**src/rtl/fde_seq.sv**
```systemverilog
// Fetch/decode/execute(/writeback) instruction-cycle sequencer with fetch stall,
// variable-length execute, flush, halt and a retired-instruction counter.
// All outputs are registered from the next-state decode; no input-to-output paths.
module fde_seq #(
  parameter int          WIDTH      = 8,
  parameter int          EXEC_CNT_W = 3,
  parameter int unsigned USE_WB     = 1
) (
  input  logic                  clk,
  input  logic                  rst_n,
  input  logic                  enable,
  input  logic                  mem_ready,
  input  logic [EXEC_CNT_W-1:0] exec_cycles,
  input  logic                  flush,
  input  logic                  halt,
  output logic                  fetch,
  output logic                  decode,
  output logic                  execute,
  output logic                  writeback,
  output logic [2:0]            phase,
  output logic                  busy,
  output logic                  instr_done,
  output logic                  halted,
  output logic [WIDTH-1:0]      instr_count
);

  typedef enum logic [2:0] {
    S_IDLE      = 3'd0,
    S_FETCH     = 3'd1,
    S_DECODE    = 3'd2,
    S_EXECUTE   = 3'd3,
    S_WRITEBACK = 3'd4,
    S_HALTED    = 3'd5
  } state_e;

  state_e                state_q, state_d;
  logic [EXEC_CNT_W-1:0] exec_left_q, exec_left_d;
  logic [WIDTH-1:0]      count_q, count_d;
  logic                  halt_pending_q, halt_pending_d;
  logic                  retire;
  logic                  in_phase;

  logic fetch_q, decode_q, execute_q, writeback_q;
  logic busy_q, halted_q, done_q;
  logic [2:0] phase_q;

  // Phase states are the ones where an instruction is in flight.
  assign in_phase = (state_q == S_FETCH) || (state_q == S_DECODE) ||
                    (state_q == S_EXECUTE) || (state_q == S_WRITEBACK);

  // Next-state decode: flush beats enable gating, which beats the normal walk.
  always_comb begin
    state_d        = state_q;
    exec_left_d    = exec_left_q;
    count_d        = count_q;
    retire         = 1'b0;
    // A halt seen at any point of an instruction is remembered until reset.
    halt_pending_d = halt_pending_q | (halt & in_phase);

    unique case (state_q)
      S_IDLE: begin
        if (halt) begin
          state_d = S_HALTED;
        end else if (enable) begin
          state_d = S_FETCH;
        end
      end
      S_FETCH: begin
        // A flush here simply restarts the fetch, so the data beat is dropped.
        if (!flush && enable && mem_ready) begin
          state_d = S_DECODE;
        end
      end
      S_DECODE: begin
        if (flush) begin
          state_d     = S_FETCH;
          exec_left_d = '0;
        end else if (enable) begin
          state_d     = S_EXECUTE;
          // A zero-length execute still occupies one cycle.
          exec_left_d = (exec_cycles == '0) ? EXEC_CNT_W'(1) : exec_cycles;
        end
      end
      S_EXECUTE: begin
        if (flush) begin
          state_d     = S_FETCH;
          exec_left_d = '0;
        end else if (enable) begin
          if (exec_left_q <= EXEC_CNT_W'(1)) begin
            exec_left_d = '0;
            if (USE_WB != 0) begin
              state_d = S_WRITEBACK;
            end else begin
              retire = 1'b1;
            end
          end else begin
            exec_left_d = exec_left_q - EXEC_CNT_W'(1);
          end
        end
      end
      S_WRITEBACK: begin
        if (flush) begin
          state_d     = S_FETCH;
          exec_left_d = '0;
        end else if (enable) begin
          retire = 1'b1;
        end
      end
      S_HALTED: begin
        state_d = S_HALTED;
      end
      default: begin
        state_d     = S_IDLE;
        exec_left_d = '0;
      end
    endcase

    // Instruction boundary: count it and either halt or start the next fetch.
    if (retire) begin
      count_d = count_q + WIDTH'(1);
      state_d = (halt_pending_q || halt) ? S_HALTED : S_FETCH;
    end
  end

  // State, counters and registered phase outputs.
  always_ff @(posedge clk or negedge rst_n) begin
    if (!rst_n) begin
      state_q        <= S_IDLE;
      exec_left_q    <= '0;
      count_q        <= '0;
      halt_pending_q <= 1'b0;
      fetch_q        <= 1'b0;
      decode_q       <= 1'b0;
      execute_q      <= 1'b0;
      writeback_q    <= 1'b0;
      busy_q         <= 1'b0;
      halted_q       <= 1'b0;
      done_q         <= 1'b0;
      phase_q        <= 3'd0;
    end else begin
      state_q        <= state_d;
      exec_left_q    <= exec_left_d;
      count_q        <= count_d;
      halt_pending_q <= halt_pending_d;
      fetch_q        <= (state_d == S_FETCH);
      decode_q       <= (state_d == S_DECODE);
      execute_q      <= (state_d == S_EXECUTE);
      writeback_q    <= (state_d == S_WRITEBACK);
      busy_q         <= (state_d == S_FETCH) || (state_d == S_DECODE) ||
                        (state_d == S_EXECUTE) || (state_d == S_WRITEBACK);
      halted_q       <= (state_d == S_HALTED);
      done_q         <= retire;
      phase_q        <= state_d;
    end
  end

  assign fetch       = fetch_q;
  assign decode      = decode_q;
  assign execute     = execute_q;
  assign writeback   = (USE_WB != 0) ? writeback_q : 1'b0;
  assign phase       = phase_q;
  assign busy        = busy_q;
  assign instr_done  = done_q;
  assign halted      = halted_q;
  assign instr_count = count_q;

endmodule

```
**config.mk**
```make
export PLATFORM = asap7
export DESIGN_NAME = fde_seq
export DESIGN_NICKNAME = d
export VERILOG_FILES = /design/src/rtl/fde_seq.sv
export SDC_FILE = /design/constraint.sdc
export NUM_CORES = 1
export LEC_CHECK = 0
export BUFFER_PORTS_ARGS = -buffer_cell BUFx2_ASAP7_75t_R
export CORE_MARGIN = 1.5
export CORE_UTILIZATION = 49
export CORNER = BC
export CTS_CLUSTER_DIAMETER = 25
export DETAILED_ROUTE_END_ITERATION = 8
export MAX_ROUTING_LAYER = M5
export PLACE_DENSITY = 0.75
export SETUP_SLACK_MARGIN = 30.0
export SYNTH_ARGS = -nofsm -noshare
export SYNTH_HDL_FRONTEND = slang
export SYNTH_SLANG_ARGS = --single-unit
```
**constraint.sdc**
```tcl
# times in ps, capacitances in fF
create_clock -name clk -period 196 [get_ports clk]
set_input_delay 0 -clock clk [delete_from_list [all_inputs] [get_ports clk]]
set_output_delay 0 -clock clk [all_outputs]
set_load 1 [all_outputs]
```
# Yosys cells after proc, flatten, opt, wreduce, memory -nomap -nowiden
# Cells that the tools add are included.
[word_totals]
register_bits = 22
in_bits = 9
[classes]
n_bitwise = 3
add_sub_neg = 2
reduce_logical = 14
n_eq_ne = 13
muxes = 23
magnitude_cmp = 1
[ops]
columns = ["op", "n"]
rows = [
  ["3-bit two-way mux", 18],
  ["3-bit one-hot mux with 6 select lines", 1],
  ["3-bit by 2-bit == test with 1-bit output (second input constant)", 4],
  ["3-bit == test (second input constant)", 4],
  ["3-bit one-hot mux with 4 select lines", 1],
  ["8-bit by 1-bit adder with 8-bit output (second input constant)", 1],
  ["1-bit logical OR", 7],
  ["3-bit by 1-bit == test with 1-bit output (second input constant)", 2],
  ["3-bit zero test", 2],
  ["3-bit inequality test (second input constant)", 2],
  ["4-bit AND reduction", 1],
  ["3-bit by 1-bit less-or-equal comparator with 1-bit output (second input constant)", 1],
  ["1-bit two-way mux", 3],
  ["3-bit OR reduction", 1],
  ["3-bit by 1-bit subtractor with 3-bit output (second input constant)", 1],
  ["1-bit logical AND", 2],
  ["2-bit inequality test (second input constant)", 1],
  ["1-bit bitwise AND", 1],
  ["1-bit zero test", 1],
  ["1-bit inverter", 1],
  ["1-bit OR", 1],
]

# Longest topological paths before layout
# Gate-level depths: netlist (run 1).
[depth]
word_depth = 10
depth_mapped = 6

# Worst setup path before layout (run 1)
# Ideal clock, no wire load.
[synth_path]
path_type = "reg2reg"
startpoint = "reg phase[1] (netlist name)"
endpoint = "reg count_q[7], in the netlist instr_count[7]"
n_path_buf = 1
arrival_ps = 187.7
slack_ps = -6.9
period_less_slack_ps = 202.9
setup_ps = 15.2
path_stages_with_launch = 7
required_time_ps = 180.8
path_cell_list = "DFFASRHQNx1 -> BUFx6f -> NAND2x2 -> OR4x1 -> OR4x1 -> OR5x1 -> XNOR2x1"
[synth_lines]
columns = ["element", "line", "rtl"]
rows = [
  ["end signal: assignment", "143", "count_q <= count_d;"],
  ["end: declaration", "38", "logic [WIDTH-1:0] count_q, count_d;"],
]

==> flow_summary.rst, run 1 <==
.. list-table::
   :header-rows: 1

   * - Metric
     - Value
   * - Status
     - complete, no violations
   * - Global route overflow
     - 0
   * - Total Negative Setup Slacks
     - 0 ps
   * - Critical path fanouts, max
     - 5
   * - Die Ht
     - 8.882 µm
   * - Root cell of the clock tree
     - BUFx2_ASAP7_75t_R
   * - Max Slew Vio Count
     - 0
   * - Total global routing track utilization
     - 6.780%
   * - Clock tree from TritonCTS
     - done
   * - Post-synthesis instance area
     - 16.96 µm²
   * - Final RePlAce weighted congestion
     - 0.5558
   * - Reported max-cap violation count
     - 0
   * - Register cell area after layout
     - 8.340 µm²
   * - Most frequent standard cell in the layout excluding fill and tap cells
     - BUFx2_ASAP7_75t_R
   * - Leakage power
     - 13.33 nW
   * - Layout Skew
     - 2.666 ps
   * - Total half-perimeter wirelength after legalization and detailed placement
     - 248.7 µm
   * - R2r startpoint
     - phase[0]
   * - Fraction of the cycle the final worst path needs
     - 96.50%
   * - Slew @ Worst Pin
     - 74.30 ps
   * - Endpoint of the lowest-slack register-to-register path
     - busy
   * - Clock tree buffer depth
     - 2
   * - Top layer in use
     - M5
   * - Fill count
     - 186
   * - I/O Pins
     - 27
   * - FF-to-FF setup slack
     - 7 ps
   * - Most used DFF post-synth
     - DFFASRHQNx1_ASAP7_75t_R
   * - Clock-pin slew of the registers on the worst-case setup and hold paths
     - 29 ps
   * - Vias per cell
     - 5.490
   * - Final core utilization
     - 73.06%
   * - Area of the die
     - 78.89 µm²
   * - Initial drt markers
     - 21
   * - Final antenna diode count
     - 0
   * - Pin count of the biggest net entering global routing
     - 23
   * - Final standard cell area without fillers
     - 24.16 µm²
   * - Maximum achievable frequency
     - 5287 MHz
   * - Number of rows in the core area
     - 21
   * - Critical-path cell with the highest stage delay
     - DFFASRHQNx1_ASAP7_75t_R
   * - M4 Routed Length
     - 22 µm
   * - Area inside the core boundary
     - 33.07 µm²
   * - Post-synth ARST share
     - 100.0%
   * - Capturing instance or port of the critical path
     - busy
   * - Library cells used by synthesis
     - 28
   * - Number of global-route vias before repair
     - 1,280
   * - Wire length on M2
     - 114 µm
   * - Mapped Cells
     - 118
   * - Yosys reg bits
     - 22
   * - # nets final
     - 209
   * - Total wire length
     - 338 µm
   * - Count of nets left with antenna violations after detail routing
     - 0
   * - Final hold viol count
     - 0
   * - Worst hold slack
     - 0.6100 ps
   * - Residual DRC count
     - 0
   * - Standard cell area after detailed placement
     - 21.29 µm²
   * - Cell taking the most area after synthesis
     - DFFASRHQNx1_ASAP7_75t_R
   * - Num Clock Sinks
     - 22
   * - Number of optimization iterations in the first detailed-route pass
     - 2
   * - Setup violations, final
     - 0
   * - Setup Crit Path Kind
     - flip-flop to flip-flop
   * - Arrival time worst endpoint
     - 214 ps
   * - Slew Limit Headroom
     - 76.78%
   * - Number of cell instances on the worst register-to-register path
     - 6
   * - Type of origin of the critical path
     - flip-flop
   * - Worst hold path class
     - primary input to async pin
   * - Fraction of layout instances using a drive strength above 1
     - 43.22%
   * - Fraction of post-synthesis cell area in the top cell type by area
     - 49.18%
   * - Most frequent cells in the layout
     - BUFx2_ASAP7_75t_R (39), INVx1_ASAP7_75t_R (25), DFFASRHQNx1_ASAP7_75t_R (22), TIEHIx1_ASAP7_75t_R (22), BUFx3_ASAP7_75t_R (17)
   * - Horizontal die dimension
     - 8.882 µm
   * - CP cell instances
     - BUFx3, BUFx6f, OR5x1, AO21x2, AND3x1, XOR2x2
   * - Multi-input logic area
     - 7.013 µm²
   * - Syn. warnings
     - 1
   * - Critical Path RT
     - 221 ps
   * - Launch point of the critical path
     - phase[0]
   * - Worst ir drop on vdd
     - 19,270 µV
   * - WL per Instance
     - 1.402 µm
   * - Total power divided by cell area
     - 30,660 nW/µm²
   * - IO Port Bufs
     - 26
   * - Clock latency on the worst-skew pair
     - 36 ps
   * - Number of buffers created by CTS
     - 3
   * - Largest stage delay on the critical path
     - 53 ps
   * - Nature of the critical path endpoint
     - flip-flop
   * - Starting Density
     - 51.28%
   * - Avg Synthesized Cell Area
     - 0.1437 µm²
   * - Global-route wire length before repair
     - 540 µm
   * - Cell types occupying the most area after synthesis
     - DFFASRHQNx1_ASAP7_75t_R (49%), INVx1_ASAP7_75t_R (7.5%), XNOR2x2_ASAP7_75t_R (5.7%), AO21x1_ASAP7_75t_R (3.6%), AND3x1_ASAP7_75t_R (3.1%)
   * - Via count
     - 1,323
   * - Seq/Total Area, Yosys
     - 49.18%
   * - H-tree Lvls
     - 1
   * - Unrepaired setup endpoints after global routing
     - true
   * - Layout Area Growth over Synthesis
     - 42.47%
   * - Routed M3 length
     - 184 µm
   * - Final critical delay including setup and external delays
     - 189.1 ps
-- critical path: cells and delay by family, from the launching register on --
family / cells / cell delay (ps)
buffers and inverters: 2 / 36
DFF: 1 / 53
and+or+nand+nor: 2 / 42
AOI/OAI and AO/OA: 1 / 21
xor gates and xnor gates: 1 / 24
-- cell type report --
class / instances / share of cell area [%]
flip-flops and latches: 22 / 34.52
clock buffers: 3 / 0.9052
repair buffers: 59 / 20.52
tie cells: 22 / 3.983
inverters: 29 / 5.673
clock inverters: 1 / 0.3017
well taps: 42 / 5.069
multi-input cells: 63 / 29.03
-- routing by layer --
metal	vias to the layer above	track usage (%)
M3	60	11.64
M5	0	1.994
M6	0	-
M2	721	10.08
M4	21	1.415
M7	-	-
M1	521	-
-- cell families after synthesis --
| family | Yosys count | synth area share [%] |
|---|---|---|
| buffers and inverters | 32 | 9.630 |
| AO/OA/AOI/OAI | 20 | 13.07 |
| flip-flops | 22 | 49.18 |
| other | 1 | 0.2580 |
| AND/OR/NAND/NOR | 34 | 19.17 |
| XOR/XNOR | 9 | 8.684 |
-- metrics by stage --
stage          std cells  setup WS, ps  total power (W)
6_report             241         6.853        0.0007408
3_3_place_gp         210         6.073        0.0005807
4_1_cts              234         5.859        0.0007150
2_1_floorplan        139        -3.500        0.0005003
3_5_place_dp         210         4.178        0.0005838
5_1_grt              241         2.995        0.0007668
-- registers in the layout (all words and copies together) (netlist names) --
signal	cells
instr_count	8
exec_left_q	3
phase	3
busy	1
decode	1
execute	1
fetch	1
halt_pending_q	1
halted	1
instr_done	1
writeback	1
-- how the worst min path moves through the flow --
stage,start,endpoint,depth (start not counted)
finish,rst_n,instr_done,4
global placement,rst_n,instr_count[1],1
floorplan,rst_n,busy,0
CTS,exec_cycles[1],exec_left_q[1],4
detailed placement,rst_n,instr_done,1
global route,exec_cycles[1],exec_left_q[1],4
-- cell usage after synthesis (3+ instances only) --
cell / instances
AND2x2_ASAP7_75t_R: 4
AND3x1_ASAP7_75t_R: 6
AND4x1_ASAP7_75t_R: 3
AO21x1_ASAP7_75t_R: 7
DFFASRHQNx1_ASAP7_75t_R: 22
INVx1_ASAP7_75t_R: 29
NOR2x1_ASAP7_75t_R: 4
OAI21x1_ASAP7_75t_R: 3
OR3x1_ASAP7_75t_R: 6
OR4x1_ASAP7_75t_R: 4
XNOR2x2_ASAP7_75t_R: 6
-- power by group --
group / switching (W) / internal (W)
sequential: 0.0000302 / 0.000200
combinational: 0.000186 / 0.000245
clock: 0.0000555 / 0.0000240
total: 0.000272 / 0.000469
-- what timing repair did --
action,4_1_cts,5_1_grt
gates cloned,0,0
hold endpoints to repair,26,1
pin swaps,15,8
endpoints found under the setup margin,16,18
gates resized for setup,6,6
hold buffers,9,1
setup buffers,11,6
(Power assumes the default switching activity.)
==> run 2, diff against run 1 <==
--- a/config.mk
+++ b/config.mk
@@ -6,13 +6,13 @@
 export NUM_CORES = 1
 export LEC_CHECK = 0
 export BUFFER_PORTS_ARGS = -buffer_cell BUFx2_ASAP7_75t_R
-export CORE_MARGIN = 1.5
-export CORE_UTILIZATION = 49
+export CORE_MARGIN = 2
+export CORE_UTILIZATION = 59
 export CORNER = BC
 export CTS_CLUSTER_DIAMETER = 25
 export DETAILED_ROUTE_END_ITERATION = 8
 export MAX_ROUTING_LAYER = M5
-export PLACE_DENSITY = 0.75
+export PLACE_DENSITY = 0.85
 export SETUP_SLACK_MARGIN = 30.0
 export SYNTH_ARGS = -nofsm -noshare
 export SYNTH_HDL_FRONTEND = slang
==> constraint.sdc (replaced) <==
# times in ps, capacitances in fF
create_clock -name clk -period 230 [get_ports clk]
set_input_delay 0 -clock clk [delete_from_list [all_inputs] [get_ports clk]]
set_output_delay 0 -clock clk [all_outputs]
set_load 1 [all_outputs]
==> run 2 against run 1 <==
  * Total power down 24%
  * Critical endpoint unchanged
  * Non-clock buffer count decreased by 18
  * Sequential share of layout area grew 3.3 points
  * Cell count shrank 9.1%
  * Clock skew is 0.60 ps higher
  * Critical path type unchanged
  * Clock power decreased by 16%
  * Via count down 2.0%
==> flow_summary.rst, run 2 (synthesized netlist as in run 1, its figures left out) <==
.. list-table::
   :header-rows: 1

   * - Metric
     - Value
   * - Unrepaired setup endpoints after global routing
     - false
   * - Count of nets left with antenna violations after detail routing
     - 0
   * - Clock latency on the worst-skew pair
     - 37 ps
   * - Critical path fanouts, max
     - 9
   * - Num Clock Sinks
     - 22
   * - Global route overflow
     - 0
   * - Horizontal die dimension
     - 9.360 µm
   * - Most frequent standard cell in the layout excluding fill and tap cells
     - BUFx2_ASAP7_75t_R
   * - Setup Crit Path Kind
     - flip-flop to flip-flop
   * - Residual DRC count
     - 0
   * - Clock-pin slew of the registers on the worst-case setup and hold paths
     - 28 ps
   * - Slew @ Worst Pin
     - 69.31 ps
   * - Total global routing track utilization
     - 6.360%
   * - Clock tree buffer depth
     - 2
   * - FF-to-FF setup slack
     - 34 ps
   * - Final critical delay including setup and external delays
     - 195.6 ps
   * - Max Slew Vio Count
     - 0
   * - Final hold viol count
     - 0
   * - Number of flip-flops under the largest register name
     - 8
   * - IO Port Bufs
     - 26
   * - Leakage power
     - 10.77 nW
   * - Clock tree from TritonCTS
     - done
   * - Worst setup slack before clock tree synthesis
     - 31.15 ps
   * - Fraction of layout instances using a drive strength above 1
     - 35.91%
   * - Die Ht
     - 9.360 µm
   * - H-tree Lvls
     - 1
   * - Final RePlAce weighted congestion
     - 0.5863
   * - Nature of the critical path endpoint
     - flip-flop
   * - Total wire length
     - 348 µm
   * - Type of origin of the critical path
     - flip-flop
   * - Slew Limit Headroom
     - 78.34%
   * - Fraction of the cycle the final worst path needs
     - 85.04%
   * - Pin count of the biggest net entering global routing
     - 23
   * - Standard cell area after detailed placement
     - 20.78 µm²
   * - Number of rows in the core area
     - 19
   * - Layout Area Growth over Synthesis
     - 30.18%
   * - Vias per cell
     - 5.918
   * - Via count
     - 1,296
   * - Layout Skew
     - 3.268 ps
   * - Final antenna diode count
     - 0
   * - # nets final
     - 191
   * - Initial drt markers
     - 50
   * - Starting Density
     - 62.46%
   * - Critical Path RT
     - 254 ps
   * - Maximum achievable frequency
     - 5113 MHz
   * - Final Non-Filler Cells
     - 219
   * - Root cell of the clock tree
     - BUFx2_ASAP7_75t_R
   * - Area inside the core boundary
     - 27.15 µm²
   * - Number of global-route vias before repair
     - 1,218
   * - I/O Pins
     - 27
   * - WL per Instance
     - 1.589 µm
   * - Power consumption
     - 0.0005649 W
   * - Final standard cell area without fillers
     - 22.07 µm²
   * - Total half-perimeter wirelength after legalization and detailed placement
     - 267.8 µm
   * - Global-route wire length before repair
     - 556 µm
   * - Worst ir drop on vdd
     - 12,480 µV
   * - Setup violations, final
     - 0
   * - # placed instances
     - 203
   * - Total Negative Setup Slacks
     - 0 ps
   * - Reported max-cap violation count
     - 0
   * - Number of optimization iterations in the first detailed-route pass
     - 2
   * - Total power divided by cell area
     - 25,590 nW/µm²
   * - Status
     - complete, no violations
   * - Final worst-path setup slack
     - 34.40 ps
   * - Most frequent cells in the layout
     - BUFx2_ASAP7_75t_R (38), INVx1_ASAP7_75t_R (28), DFFASRHQNx1_ASAP7_75t_R (22), TIEHIx1_ASAP7_75t_R (22), AO21x1_ASAP7_75t_R (7)
   * - Worst hold path class
     - primary input to flip-flop
   * - Arrival time worst endpoint
     - 220 ps
   * - Number of buffers created by CTS
     - 3
   * - Area of the die
     - 87.61 µm²
## run 2: changes by cell type in the layout (fill, tap and decap cells not counted), sizes merged
cell / change
BUF: -18
## run 2: area by class of cell
class | instances | area [µm²]
fill | 122 | 5.074
inverter | 29 | 1.283
tie | 22 | 0.9623
clock inverter | 1 | 0.07290
clock buffer | 3 | 0.2187
tap | 38 | 1.108
sequential | 22 | 8.340
timing repair buffer | 41 | 3.135
multi-input combinational | 63 | 6.955
## run 2: path summary, 6_finish.rpt
path,cells after the start,endpoint,from
worst max-delay path,6,busy,phase[1]
worst min-delay path,4,exec_left_q[1],exec_cycles[1]
worst max register to register,6,busy,phase[1]
worst min register to register,2,instr_count[7],instr_count[7]
max in group asynchronous,4,exec_left_q[1],rst_n
min in group asynchronous,4,busy,rst_n
## run 2: per-layer routing
layer | track usage [%] | wire length [µm] | vias up
M1 | - | - | 484
M4 | 2.219 | 43 | 21
M7 | - | 0 | -
M6 | - | 0 | 0
M5 | 1.826 | 17 | 0
M3 | 10.45 | 181 | 112
M2 | 9.180 | 106 | 679
## run 2: worst max-delay path, stage by stage, from the launching register on
cell and delay, ps:
DFFASRHQNx1_ASAP7_75t_R 55, BUFx6f_ASAP7_75t_R 20, INVx2_ASAP7_75t_R 9, OR5x1_ASAP7_75t_R 33, AO21x1_ASAP7_75t_R 20, AND3x1_ASAP7_75t_R 18
XOR2x2_ASAP7_75t_R 26
## run 2: power by group
group / internal, W / leakage (nW) / switching, W
Sequential: 0.000170 / 2.45 / 0.0000261
Combinational: 0.000156 / 8.14 / 0.000146
Clock: 0.0000203 / 0.179 / 0.0000466
## run 2: repair_timing
action	CTS	global route
endpoints found under the hold margin	29	0
setup buffers	2	1
hold buffers	9	0
pin swaps	2	3
resized for setup	1	2
cloned	0	0
endpoints found under the setup margin	3	3
## run 2: stage by stage
step                hold slack (ps)  util (%)
finish                        1.858     81.31
global route                 0.4009     81.31
CTS                           1.267     80.88
detailed placement            10.94     76.53
global placement              10.85     76.53
floorplan                    -16.90         -
